[src/rtl/mandel_pkg.sv]
// Shared constants for the Mandelbrot pixel pipeline: Q4.12 format, escape
// threshold and default 640x480 video timing.
package mandel_pkg;
  localparam int FRAC_BITS = 12;
  localparam int WORD_W    = 16;
  localparam int CNT_W     = 8;

  localparam logic signed [WORD_W-1:0] ESCAPE_THRESH = 16'sh4000;

  localparam int DEF_H_ACTIVE = 640;
  localparam int DEF_H_FP     = 16;
  localparam int DEF_H_SYNC   = 96;
  localparam int DEF_H_BP     = 48;
  localparam int DEF_V_ACTIVE = 480;
  localparam int DEF_V_FP     = 10;
  localparam int DEF_V_SYNC   = 2;
  localparam int DEF_V_BP     = 33;

  function automatic int ctr_width(input int total);
    return (total > 1) ? $clog2(total) : 1;
  endfunction
endpackage

[src/rtl/mandel_pixel_gen_timing.sv]
// Video timing: h/v counters advanced by the pixel enable, plus position
// decodes for the current (h,v) that the top registers alongside c.
module video_timing
  import mandel_pkg::*;
#(
  parameter int H_ACTIVE = DEF_H_ACTIVE,
  parameter int H_FP     = DEF_H_FP,
  parameter int H_SYNC   = DEF_H_SYNC,
  parameter int H_BP     = DEF_H_BP,
  parameter int V_ACTIVE = DEF_V_ACTIVE,
  parameter int V_FP     = DEF_V_FP,
  parameter int V_SYNC   = DEF_V_SYNC,
  parameter int V_BP     = DEF_V_BP
) (
  input  logic clk_i,
  input  logic rst_i,
  input  logic ce_i,
  output logic de_o,
  output logic hs_o,
  output logic vs_o,
  output logic hact_o,
  output logic sof_o,
  output logic sol_o,
  output logic eol_o
);
  localparam int H_TOTAL = H_ACTIVE + H_FP + H_SYNC + H_BP;
  localparam int V_TOTAL = V_ACTIVE + V_FP + V_SYNC + V_BP;
  localparam int HW = ctr_width(H_TOTAL);
  localparam int VW = ctr_width(V_TOTAL);

  logic [HW-1:0] h_q, h_d;
  logic [VW-1:0] v_q, v_d;
  logic [31:0]   h32, v32;
  logic          vact;

  always_comb begin
    h_d = h_q;
    v_d = v_q;
    if (ce_i) begin
      if (h_q == HW'(H_TOTAL - 1)) begin
        h_d = '0;
        v_d = (v_q == VW'(V_TOTAL - 1)) ? '0 : v_q + VW'(1);
      end else begin
        h_d = h_q + HW'(1);
      end
    end
  end

  always_ff @(posedge clk_i or posedge rst_i) begin
    if (rst_i) begin
      h_q <= '0;
      v_q <= '0;
    end else begin
      h_q <= h_d;
      v_q <= v_d;
    end
  end

  // Compare in 32 bits so porch boundaries never alias in a narrow counter.
  assign h32    = 32'(h_q);
  assign v32    = 32'(v_q);
  assign hact_o = h32 < 32'(H_ACTIVE);
  assign vact   = v32 < 32'(V_ACTIVE);
  assign de_o   = hact_o && vact;
  assign hs_o   = (h32 >= 32'(H_ACTIVE + H_FP)) && (h32 < 32'(H_ACTIVE + H_FP + H_SYNC));
  assign vs_o   = (v32 >= 32'(V_ACTIVE + V_FP)) && (v32 < 32'(V_ACTIVE + V_FP + V_SYNC));
  assign sol_o  = (h_q == '0);
  assign sof_o  = sol_o && (v_q == '0);
  assign eol_o  = (h32 == 32'(H_ACTIVE - 1)) && vact;
endmodule

[src/rtl/mandel_pixel_gen.sv]
// Pipeline head: video timing plus per-pixel c = (cx0 + h*step, cy0 - v*step)
// built by accumulation, seeding the iteration chain with z = 0, count = 0.
module mandel_pixel_gen
  import mandel_pkg::*;
#(
  parameter int H_ACTIVE = DEF_H_ACTIVE,
  parameter int H_FP     = DEF_H_FP,
  parameter int H_SYNC   = DEF_H_SYNC,
  parameter int H_BP     = DEF_H_BP,
  parameter int V_ACTIVE = DEF_V_ACTIVE,
  parameter int V_FP     = DEF_V_FP,
  parameter int V_SYNC   = DEF_V_SYNC,
  parameter int V_BP     = DEF_V_BP
) (
  input  logic                     i_clk,
  input  logic                     i_rst,
  input  logic                     i_ce,
  input  logic signed [WORD_W-1:0] i_cx0,
  input  logic signed [WORD_W-1:0] i_cy0,
  input  logic signed [WORD_W-1:0] i_step,
  output logic                     o_de,
  output logic                     o_hs,
  output logic                     o_vs,
  output logic signed [WORD_W-1:0] o_x,
  output logic signed [WORD_W-1:0] o_y,
  output logic signed [WORD_W-1:0] o_cx,
  output logic signed [WORD_W-1:0] o_cy,
  output logic [CNT_W-1:0]         o_cnt
);
  logic de, hs, vs, hact, sof, sol, eol;

  video_timing #(
    .H_ACTIVE(H_ACTIVE), .H_FP(H_FP), .H_SYNC(H_SYNC), .H_BP(H_BP),
    .V_ACTIVE(V_ACTIVE), .V_FP(V_FP), .V_SYNC(V_SYNC), .V_BP(V_BP)
  ) u_timing (
    .clk_i  (i_clk),
    .rst_i  (i_rst),
    .ce_i   (i_ce),
    .de_o   (de),
    .hs_o   (hs),
    .vs_o   (vs),
    .hact_o (hact),
    .sof_o  (sof),
    .sol_o  (sol),
    .eol_o  (eol)
  );

  logic signed [WORD_W-1:0] cx0_q, cx0_d, cy0_q, cy0_d, step_q, step_d;
  logic signed [WORD_W-1:0] cxa_q, cxa_d, cya_q, cya_d;
  logic signed [WORD_W-1:0] cx_q, cx_d, cy_q, cy_d;
  logic signed [WORD_W-1:0] cx0_cur, step_cur, cx_cur, cy_cur;
  logic                     de_q, de_d, hs_q, hs_d, vs_q, vs_d;

  always_comb begin
    // The frame-start pixel sees the live inputs; everything else the shadows.
    cx0_cur  = sof ? i_cx0  : cx0_q;
    step_cur = sof ? i_step : step_q;
    cx_cur   = sol ? cx0_cur : cxa_q;
    cy_cur   = sof ? i_cy0  : cya_q;

    cx0_d  = cx0_q;
    cy0_d  = cy0_q;
    step_d = step_q;
    cxa_d  = cxa_q;
    cya_d  = cya_q;
    de_d   = de_q;
    hs_d   = hs_q;
    vs_d   = vs_q;
    cx_d   = cx_q;
    cy_d   = cy_q;

    if (i_ce) begin
      if (sof) begin
        cx0_d  = i_cx0;
        cy0_d  = i_cy0;
        step_d = i_step;
      end
      if (hact) cxa_d = cx_cur + step_cur;
      cya_d = eol ? cy_cur - step_cur : cy_cur;
      de_d  = de;
      hs_d  = hs;
      vs_d  = vs;
      cx_d  = de ? cx_cur : '0;
      cy_d  = de ? cy_cur : '0;
    end
  end

  always_ff @(posedge i_clk or posedge i_rst) begin
    if (i_rst) begin
      cx0_q  <= '0;
      cy0_q  <= '0;
      step_q <= '0;
      cxa_q  <= '0;
      cya_q  <= '0;
      de_q   <= 1'b0;
      hs_q   <= 1'b0;
      vs_q   <= 1'b0;
      cx_q   <= '0;
      cy_q   <= '0;
    end else begin
      cx0_q  <= cx0_d;
      cy0_q  <= cy0_d;
      step_q <= step_d;
      cxa_q  <= cxa_d;
      cya_q  <= cya_d;
      de_q   <= de_d;
      hs_q   <= hs_d;
      vs_q   <= vs_d;
      cx_q   <= cx_d;
      cy_q   <= cy_d;
    end
  end

  assign o_de  = de_q;
  assign o_hs  = hs_q;
  assign o_vs  = vs_q;
  assign o_cx  = cx_q;
  assign o_cy  = cy_q;
  assign o_x   = '0;
  assign o_y   = '0;
  assign o_cnt = '0;
endmodule

[config.mk]
export PLATFORM = asap7
export DESIGN_NAME = mandel_pixel_gen
export DESIGN_NICKNAME = d
export VERILOG_FILES = /design/src/rtl/mandel_pkg.sv /design/src/rtl/mandel_pixel_gen_timing.sv /design/src/rtl/mandel_pixel_gen.sv
export SDC_FILE = /design/constraint.sdc
export NUM_CORES = 1
export LEC_CHECK = 0
export BUFFER_PORTS_ARGS = -buffer_cell BUFx2_ASAP7_75t_R
export CAP_MARGIN = 15
export CORE_UTILIZATION = 62
export CORNER = WC
export DETAILED_ROUTE_END_ITERATION = 8
export PLACE_DENSITY = 0.9
export SLEW_MARGIN = 5
export SYNTH_ARGS = -nofsm -noshare
export SYNTH_HDL_FRONTEND = slang
export SYNTH_SLANG_ARGS = --single-unit
[constraint.sdc]
# times in ps, capacitances in fF
create_clock -name i_clk -period 1960 [get_ports i_clk]
set_clock_uncertainty 20 [all_clocks]
set_input_delay 196 -clock i_clk [delete_from_list [all_inputs] [get_ports i_clk]]
set_output_delay 196 -clock i_clk [all_outputs]
set_load 5 [all_outputs]
# [Word level (Yosys, flattened, before mapping)]
# Index checks and enable logic that the tools add are counted.
[classes] multipliers=0 reduce_logical=9 shifts=0 muxes=9 div=0 n_bitwise=0 eq_ne=3 add_sub_neg=4 magnitude_cmp=6
[ops] operator="$mux 16" count=7
[ops] operator="$eq 10x10->1 const B" count=3
[ops] operator="$add 10x1->10 const B" count=2
[ops] operator="$logic_not 10->1" count=2
[ops] operator="$lt 10x10->1 const B" count=2
[ops] operator="$lt 10x9->1 const B" count=2
[ops] operator="$mux 10" count=2
[ops] operator="$add 16x16->16" count=1
[ops] operator="$sub 16x16->16" count=1
[ops] operator="$ge 10x10->1 const B" count=1
[ops] operator="$ge 10x9->1 const B" count=1
[ops] operator="$logic_and 1x1->1" count=5
[ops] operator="$reduce_and 2->1" count=2
[word_totals] memories=0 latch_bits=0 reg_bits=119 ramBits=0 mem_bits_ro=0 word_cells=42

# [Depth between registers and ports, before layout]
# Gate-level depths: netlist (run 1).
[logic_depth] word_depth=5 mapped_depth=17 mapped_depth_nobuf=13

# [Modules after synthesis]
# Synthesis (run 1) repeated with hierarchy kept, for this count alone.
[hier_totals] hier_cells=963 area_unflattened_um2=129.048
[by_module_without_submodules] module="mandel_pixel_gen" n_inst=1 area_each_um2=111.377 cells_each=844 seq_area_each_um2=37.529
[by_module_without_submodules] module="video_timing" n_inst=1 area_each_um2=17.671 cells_each=119 seq_area_each_um2=7.582

# [Least setup slack after synthesis (run 1)]
# No wires, ideal clock.
[synth_path] kind="register to register" start="register u_timing.h_q[9]" end="register cya_q[12]" slack_ps=1088.6 n_path_buf=4 t_required_ps=1927.1 path_stages_with_launch=17 arrival_ps=838.5 setup_time_ps=12.9 cell_sequence="DFFASRHQNx1 -> AND4x1 -> AND3x2 -> BUFx6f -> BUFx3 -> BUFx2 -> AND3x1 -> AO21x1 -> BUFx2 -> FAx1 -> OA211x2 -> AO221x1 -> AO211x2 -> AO21x1 -> OA211x2 -> OR2x2 -> OR3x1"
[synth_via] elab_chain_cells=5 elab_cells_between_ends=8 cone_classes="1 x add/sub; 1 x eq/ne; 3 x mux; 3 x reduce/logical"
[synth_rtl] element="start, declared" line_no="mandel_pixel_gen_timing.sv:31" rtl="logic [HW-1:0] h_q, h_d;"
[synth_rtl] element="start signal, assigned" line_no="mandel_pixel_gen_timing.sv:51" rtl="h_q <= '0;"
[synth_rtl] element="start signal, assigned" line_no="mandel_pixel_gen_timing.sv:54" rtl="h_q <= h_d;"
[synth_rtl] element="$logic_not 10->1" line_no="mandel_pixel_gen_timing.sv:67" rtl="assign sol_o = (h_q == '0);"
[synth_rtl] element="$logic_and 1x1->1" line_no="mandel_pixel_gen_timing.sv:68" rtl="assign sof_o = sol_o && (v_q == '0);"
[synth_rtl] element="$mux 16, on equally long branches"
[synth_rtl] element="$sub 16x16->16" line_no="mandel_pixel_gen.sv:79" rtl="cya_d = eol ? cy_cur - step_cur : cy_cur;"
[synth_rtl] element="$mux 16 (*)" line_no="mandel_pixel_gen.sv:79"
[synth_rtl] element="end signal, assigned" line_no="mandel_pixel_gen.sv:105" rtl="cya_q <= cya_d;"
[synth_rtl] element="end, declared" line_no="mandel_pixel_gen.sv:49" rtl="logic signed [WORD_W-1:0] cxa_q, cxa_d, cya_q, cya_d;"
# Every way passes the cells marked *; elsewhere a longest branch is shown, timed or not.
# A chain may end at the register's enable or synchronous reset.

# [Worst setup path after layout (run 1)]
[layout_path] start="register u_timing.v_q[0]" end="register cxa_q[12]"
[layout_via] elab_chain_cells=5 elab_cells_between_ends=6 cone_classes="1 x add/sub; 3 x mux; 2 x reduce/logical"
[layout_rtl] element="start, declared" line_no="mandel_pixel_gen_timing.sv:32" rtl="logic [VW-1:0] v_q, v_d;"
[layout_rtl] element="start signal, assigned" line_no="mandel_pixel_gen_timing.sv:55" rtl="v_q <= v_d;"
[layout_rtl] element="$logic_not 10->1 (*)" line_no="mandel_pixel_gen_timing.sv:68"
[layout_rtl] element="$logic_and 1x1->1 (*)" line_no="mandel_pixel_gen_timing.sv:68"
[layout_rtl] element="$mux 16"
[layout_rtl] element="$mux 16" line_no="mandel_pixel_gen.sv:58" rtl="cx_cur = sol ? cx0_cur : cxa_q;"
[layout_rtl] element="$add 16x16->16 (*)" line_no="mandel_pixel_gen.sv:78" rtl="if (hact) cxa_d = cx_cur + step_cur;"
[layout_rtl] element="end signal, assigned" line_no="mandel_pixel_gen.sv:93" rtl="cxa_q <= '0;"
[layout_rtl] element="end signal, assigned" line_no="mandel_pixel_gen.sv:104" rtl="cxa_q <= cxa_d;"
[layout_rtl] element="end, declared" line_no="mandel_pixel_gen.sv:49"
# Marks and branches as above.

==> run_results.csv, run 1 <==
group,metric,value,unit
synthesis,ys_warn_count,1,
floorplanning,core-area,214,um^2
timing,fmaxAchievable,0.905,GHz
synthesis,synth-seq-area-share,33.4,%
timing,relSlewSlack,20.6,%
timing,final.setup.tns,0,ps
critical_path,cpMostUsedCell,"OA211x2",
synthesis,synth_top_area_share,33.4,%
floorplanning,pin_count,126,
synthesis,synth_seq_cells,119,
route,drt_iter0_markers,300,
synthesis,synth_flop_cell,"DFFASRHQNx1",
floorplanning,die_y,16.7,um
synthesis,netlist_top_cells_count,"119 x DFFASRHQNx1, 102 x INVx1, 88 x AO21x1",
synthesis,syn_area_per_cell,0.132,um^2
cts,clockBufferDepth,2,
critical_path,arrival,1171,ps
critical_path,worstPathMaxFanout,43,
cts,cts_tree,"done",
timing,fin_crit_sh,56.4,%
placed_design,place.gp.congestion,0.632,
route,routedWlPerCell,2.19,um
cts,cts_repair_resize_count,0,
cts,cts.sinks,119,
cts,cts-root-buf,"BUFx4",
synthesis,synth.distinct_cells,45,
floorplanning,rows,54,
layout,nets,1243,
cts,hold_buffers,0,
timing,setup_violations,0,
critical_path,cp-end-kind,"flip-flop",
critical_path,crit_required,2026,ps
global_routing,grt_first_pass_wirelength,4500,um
timing,worst_pin_slew,254,ps
synthesis,netlist_area,135,um^2
synthesis,synth_most_common_cell,"DFFASRHQNx1",
hold_path,min_path_type,"reg2reg",
status,outcome,"completed",
cts,path_clk_slew,23,ps
floorplanning,dieWidth,16.7,um
layout,synthToLayoutAreaGrowth,10.6,%
cts,numCtsBuffers,17,
layout,diodes,0,
global_routing,grt_pass1_vias,9303,
global_routing,gr-total-overflow,0,
cts,postCtsSetupBuffers,0,
floorplanning,initial_core_util,63.0,%
cts,cts.htree.levels,4,
route,ant_nets,0,
route,vias_per_cell,7.66,
placed_design,hpwl,2090,um
flow_run,cap_viol_max_count,0,
synthesis,async_flop_share,100,%
route,drtPass1Iterations,4,
synthesis,netlist_instances,1020,
global_routing,grt_start_max_net_pins,66,
placed_design,io_buffers,85,
critical_path,worst-r2r-setup-slack,855,ps
global_routing,grt_usage,12.2,%
pwr,leakagePower,1500,nW
critical_path,critPathSlowestCell,"AND3x1",
pwr,power.density,1710,nW/um^2
critical_path,slowest_delay,143,ps
cts,insertion_delay,126,ps
critical_path,crit_path_cell_trace,"AND3x2 -> AND3x1 -> BUFx3 -> NAND2x1 -> BUFx2 -> AOI21x1 -> XNOR2x2 -> OR5x1 -> OA211x2 -> OA21x2 -> OA211x2 -> AOI221x1",
critical_path,start_kind,"flip-flop",
timing,slew_violations,0,
layout,drive_above_1_share,30.8,%
synthesis,yosysTopAreaCell,"DFFASRHQNx1",
floorplanning,die_area,280,um^2
synthesis,synth.area.top_cells,"DFFASRHQNx1 33%, AO21x1 5.7%, BUFx2 4.6%",
pwr,power,254,uW
timing,finalHoldViolCount,0,
timing,layout_min_cycle_time,1105,ps
timing,rsz0062_at_grt,"no",
pwr,ir_drop,0.805,mV
critical_path,critical_path_class,"reg2reg",
route,routed_wl,2870,um
route,vias,10000,
route,drc_errors,0,
[layout make-up]
cell class,instances,area (um^2)
multi-input cells,694,77.0
well taps,108,3.15
inverters,103,4.58
repair buffers,96,7.14
tie cells,159,6.95
fillers,1092,65.0
clock buffers,24,4.51
clock inverters,8,0.714
flip-flops and latches,119,45.1
[path summary, 6_finish.rpt]
| check | from | to | cells past startpoint |
|---|---|---|---|
| setup reg to reg | u_timing.v_q[0] | cxa_q[12] | 12 |
| hold reg to reg | o_cx[10] | o_cx[10] | 1 |
| min in group asynchronous | i_rst | u_timing.h_q[1] | 2 |
| max in group asynchronous | i_rst | cya_q[15] | 3 |
| hold / removal | o_cx[10] | o_cx[10] | 1 |
| setup / recovery | u_timing.v_q[0] | cxa_q[12] | 12 |
[cell families after synthesis]
| logic type | synth area share [%] |
|---|---|
| AND/OR/NAND/NOR | 23.0 |
| AO/OA/AOI/OAI | 25.4 |
| other | 0.0649 |
| XOR/XNOR | 6.43 |
| flip-flops | 33.4 |
| adder cells (fa/ha/maj) | 2.25 |
| buffers and inverters | 9.38 |
[critical path: cells and delay by family (launching register included)]
| kind | cells | cell delay [ps] |
|---|---|---|
| AOI/OAI and AO/OA | 5 | 258 |
| xor gates and xnor gates | 1 | 79 |
| and+or+nand+nor | 4 | 364 |
| DFF | 1 | 119 |
| buffers and inverters | 2 | 211 |
[placed cells by master, fill, tap and decap left out, drive strengths merged, types with 8 or more instances in the layout]
master / count
OA211: 25
NOR2: 52
DFFASRHQN: 119
OAI21: 10
OR2: 28
NAND2: 63
AND4: 15
AND2: 50
TIELO: 40
XOR2: 19
AO22: 16
OR3: 46
AO221: 8
AO21: 88
XNOR2: 35
INV: 111
OAI22: 20
AO31: 13
AOI21: 36
BUF: 120
MAJ: 20
AND3: 50
TIEHI: 119
OR4: 18
OA21: 37
[registers in the layout, indices dropped and copies added (netlist names)]
register,cells
cya_q,16
u_timing.h_q,10
u_timing.v_q,10
cxa_q,16
o_vs,1
step_q,16
o_de,1
o_hs,1
o_cx,16
cx0_q,16
o_cy,16
[per-layer routing]
layer,vias up,routed length (um),track usage [%]
M6,0,0,0
M4,121,353,3.39
M3,759,1530,26.7
M5,0,101,3.21
M1,3659,-,-
M2,5507,890,26.3
M7,-,0,0
[power by group]
group	total [mW]	switching [mW]	leakage, nW	internal [mW]
clock	0.0637	0.0250	103	0.0385
combinational	0.114	0.0580	1090	0.0554
sequential	0.0762	0.0107	307	0.0652
[stage by stage]
stage	hold slack [ps]	setup WS, ps	util (%)	area [um^2]	instances
after floorplan	58.2	1089	-	142	1177
after global placement	61.6	893	67.2	144	1279
after detailed placement	62.8	876	67.2	144	1279
after CTS	62.4	867	69.7	149	1311
after global routing	63.8	826	69.7	149	1311
final	61.3	855	69.7	149	1311
Note: power is estimated with default switching activity, not from simulation.
==> inputs of run 2 (changes only) <==
--- a/config.mk
+++ b/config.mk
@@ -7,10 +7,10 @@
 export LEC_CHECK = 0
 export BUFFER_PORTS_ARGS = -buffer_cell BUFx2_ASAP7_75t_R
 export CAP_MARGIN = 15
-export CORE_UTILIZATION = 62
+export CORE_UTILIZATION = 60
 export CORNER = WC
 export DETAILED_ROUTE_END_ITERATION = 8
-export PLACE_DENSITY = 0.9
+export PLACE_DENSITY = 0.87
 export SLEW_MARGIN = 5
 export SYNTH_ARGS = -nofsm -noshare
 export SYNTH_HDL_FRONTEND = slang
==> constraint.sdc (replaced) <==
# times in ps, capacitances in fF
create_clock -name i_clk -period 1024 [get_ports i_clk]
set_clock_uncertainty 20 [all_clocks]
set_input_delay 102.4 -clock i_clk [delete_from_list [all_inputs] [get_ports i_clk]]
set_output_delay 102.4 -clock i_clk [all_outputs]
set_load 5 [all_outputs]
==> run_results.csv, run 2 (synthesis results as in run 1) <==
group,metric,value,unit
status,outcome,"completed",
cts,cts_repair_resize_count,0,
timing,layout_min_cycle_time,880,ps
timing,rsz0062_at_grt,"no",
route,drc_errors,0,
critical_path,slowest_delay,112,ps
cts,cts.htree.levels,4,
floorplanning,die_y,17.0,um
cts,clockBufferDepth,2,
timing,timing.hold.ws,5.76,ps
flow_run,cap_viol_max_count,0,
floorplanning,rows,55,
critical_path,reg2reg_to,"cxa_q[12]",
route,vias_per_cell,7.57,
critical_path,cpLargestDelayFamily,"simple AND/OR/NAND/NOR gates",
critical_path,start_kind,"flip-flop",
timing,setup_violations,0,
cts,insertion_delay,126,ps
critical_path,crit-reg2reg-launch,"u_timing.v_q[5]",
cts,path_clk_slew,24,ps
critical_path,arrival,946,ps
timing,fin_crit_sh,85.9,%
critical_path,critPathBufInv,1,
placed_design,io_buffers,85,
global_routing,grt_first_pass_wirelength,4520,um
route,drt_iter0_markers,252,
cts,numCtsBuffers,17,
global_routing,grt_usage,12.2,%
pwr,ir_drop,1.32,mV
timing,final.setup.tns,0,ps
critical_path,critical_path_class,"reg2reg",
cts,cts.sinks,119,
placed_design,hpwl,2140,um
critical_path,r2r_cells,11,
floorplanning,core-area,222,um^2
global_routing,gr-total-overflow,0,
layout,diodes,0,
timing,slew_violations,0,
critical_path,crit_path_cell_trace,"AND4x2 -> AND3x1 -> BUFx2 -> AND3x1 -> OR2x2 -> XNOR2x2 -> OR4x1 -> OA211x2 -> OA21x2 -> OA211x2 -> AOI221x1",
critical_path,crit_required,1090,ps
pwr,power,486,uW
critical_path,critPathSlowestCell,"DFFASRHQNx1",
timing,fmaxAchievable,1.14,GHz
timing,worst_pin_slew,228,ps
floorplanning,pin_count,126,
layout,drive_above_1_share,32.1,%
cts,cts-root-buf,"BUFx4",
placed_design,place.gp.congestion,0.604,
timing,relSlewSlack,28.8,%
global_routing,grt_pass1_vias,9317,
critical_path,cp-end-kind,"flip-flop",
route,routed_wl,2880,um
hold_path,min_path_type,"in2async",
route,vias,10100,
critical_path,worst-r2r-setup-slack,144,ps
global_routing,grt_start_max_net_pins,64,
route,drtPass1Iterations,4,
route,routedWlPerCell,2.15,um
floorplanning,initial_core_util,60.7,%
pwr,leakagePower,1530,nW
timing,finalHoldViolCount,0,
layout,final_util,68.1,%
floorplanning,dieWidth,17.0,um
layout,synthToLayoutAreaGrowth,12.1,%
cts,cts_tree,"done",
pwr,power.density,3210,nW/um^2
route,ant_nets,0,
critical_path,worstPathMaxFanout,25,
floorplanning,die_area,289,um^2
layout,nets,1267,
layout,final_cell_mix,"119 x DFFASRHQNx1, 119 x TIEHIx1, 114 x BUFx2",
-- run 2: area by class of cell --
| type | count | area, um^2 |
|---|---|---|
| Timing Repair Buffer | 120 | 8.92 |
| Clock inverter | 11 | 1.25 |
| Fill cell | 1144 | 70.9 |
| Multi-Input combinational cell | 694 | 77.0 |
| Clock buffer | 21 | 4.16 |
| Tie cell | 159 | 6.95 |
| Inverter | 103 | 4.58 |
| Tap cell | 110 | 3.21 |
| Sequential cell | 119 | 45.1 |
-- run 2: layer usage --
metal	share of wire [%]	wire, um	global-route usage (%)	vias up
M1	-	-	-	3707
M2	32	911	26.8	5513
M3	52	1500	26.1	795
M4	13	375	3.40	109
M5	3.2	93	3.18	0
M6	0	0	0	0
M7	0	0	0	-
-- run 2: repair_timing --
item	4_1_cts	5_1_grt
hold endpoints to repair	15	0
setup buffers	0	0
hold buffers	15	0
-- run 2: worst max path at each step --
stage                endpoint  cells past startpoint            start
floorplan           cya_q[12]                     16  u_timing.h_q[9]
detailed placement  cxa_q[12]                     11  u_timing.h_q[9]
CTS                 cxa_q[12]                     11  u_timing.v_q[5]
finish              cxa_q[12]                     11  u_timing.v_q[5]
global route        cxa_q[12]                     11  u_timing.h_q[8]
global placement    cxa_q[12]                     11  u_timing.h_q[9]
-- run 2: report_power, final --
| part | switching, mW | total (mW) | internal, mW | leakage, nW |
|---|---|---|---|---|
| sequential | 0.0205 | 0.146 | 0.125 | 307 |
| combinational | 0.111 | 0.219 | 0.107 | 1120 |
| clock | 0.0503 | 0.121 | 0.0707 | 103 |
| total | 0.182 | 0.486 | 0.302 | 1530 |
-- run 2: through the flow --
step	setup slack, ps	std cells	cell area, um^2
finish	144	1337	151
CTS	152	1337	151
global placement	173	1290	145
detailed placement	157	1290	145
global route	122	1337	151
floorplan	153	1177	142
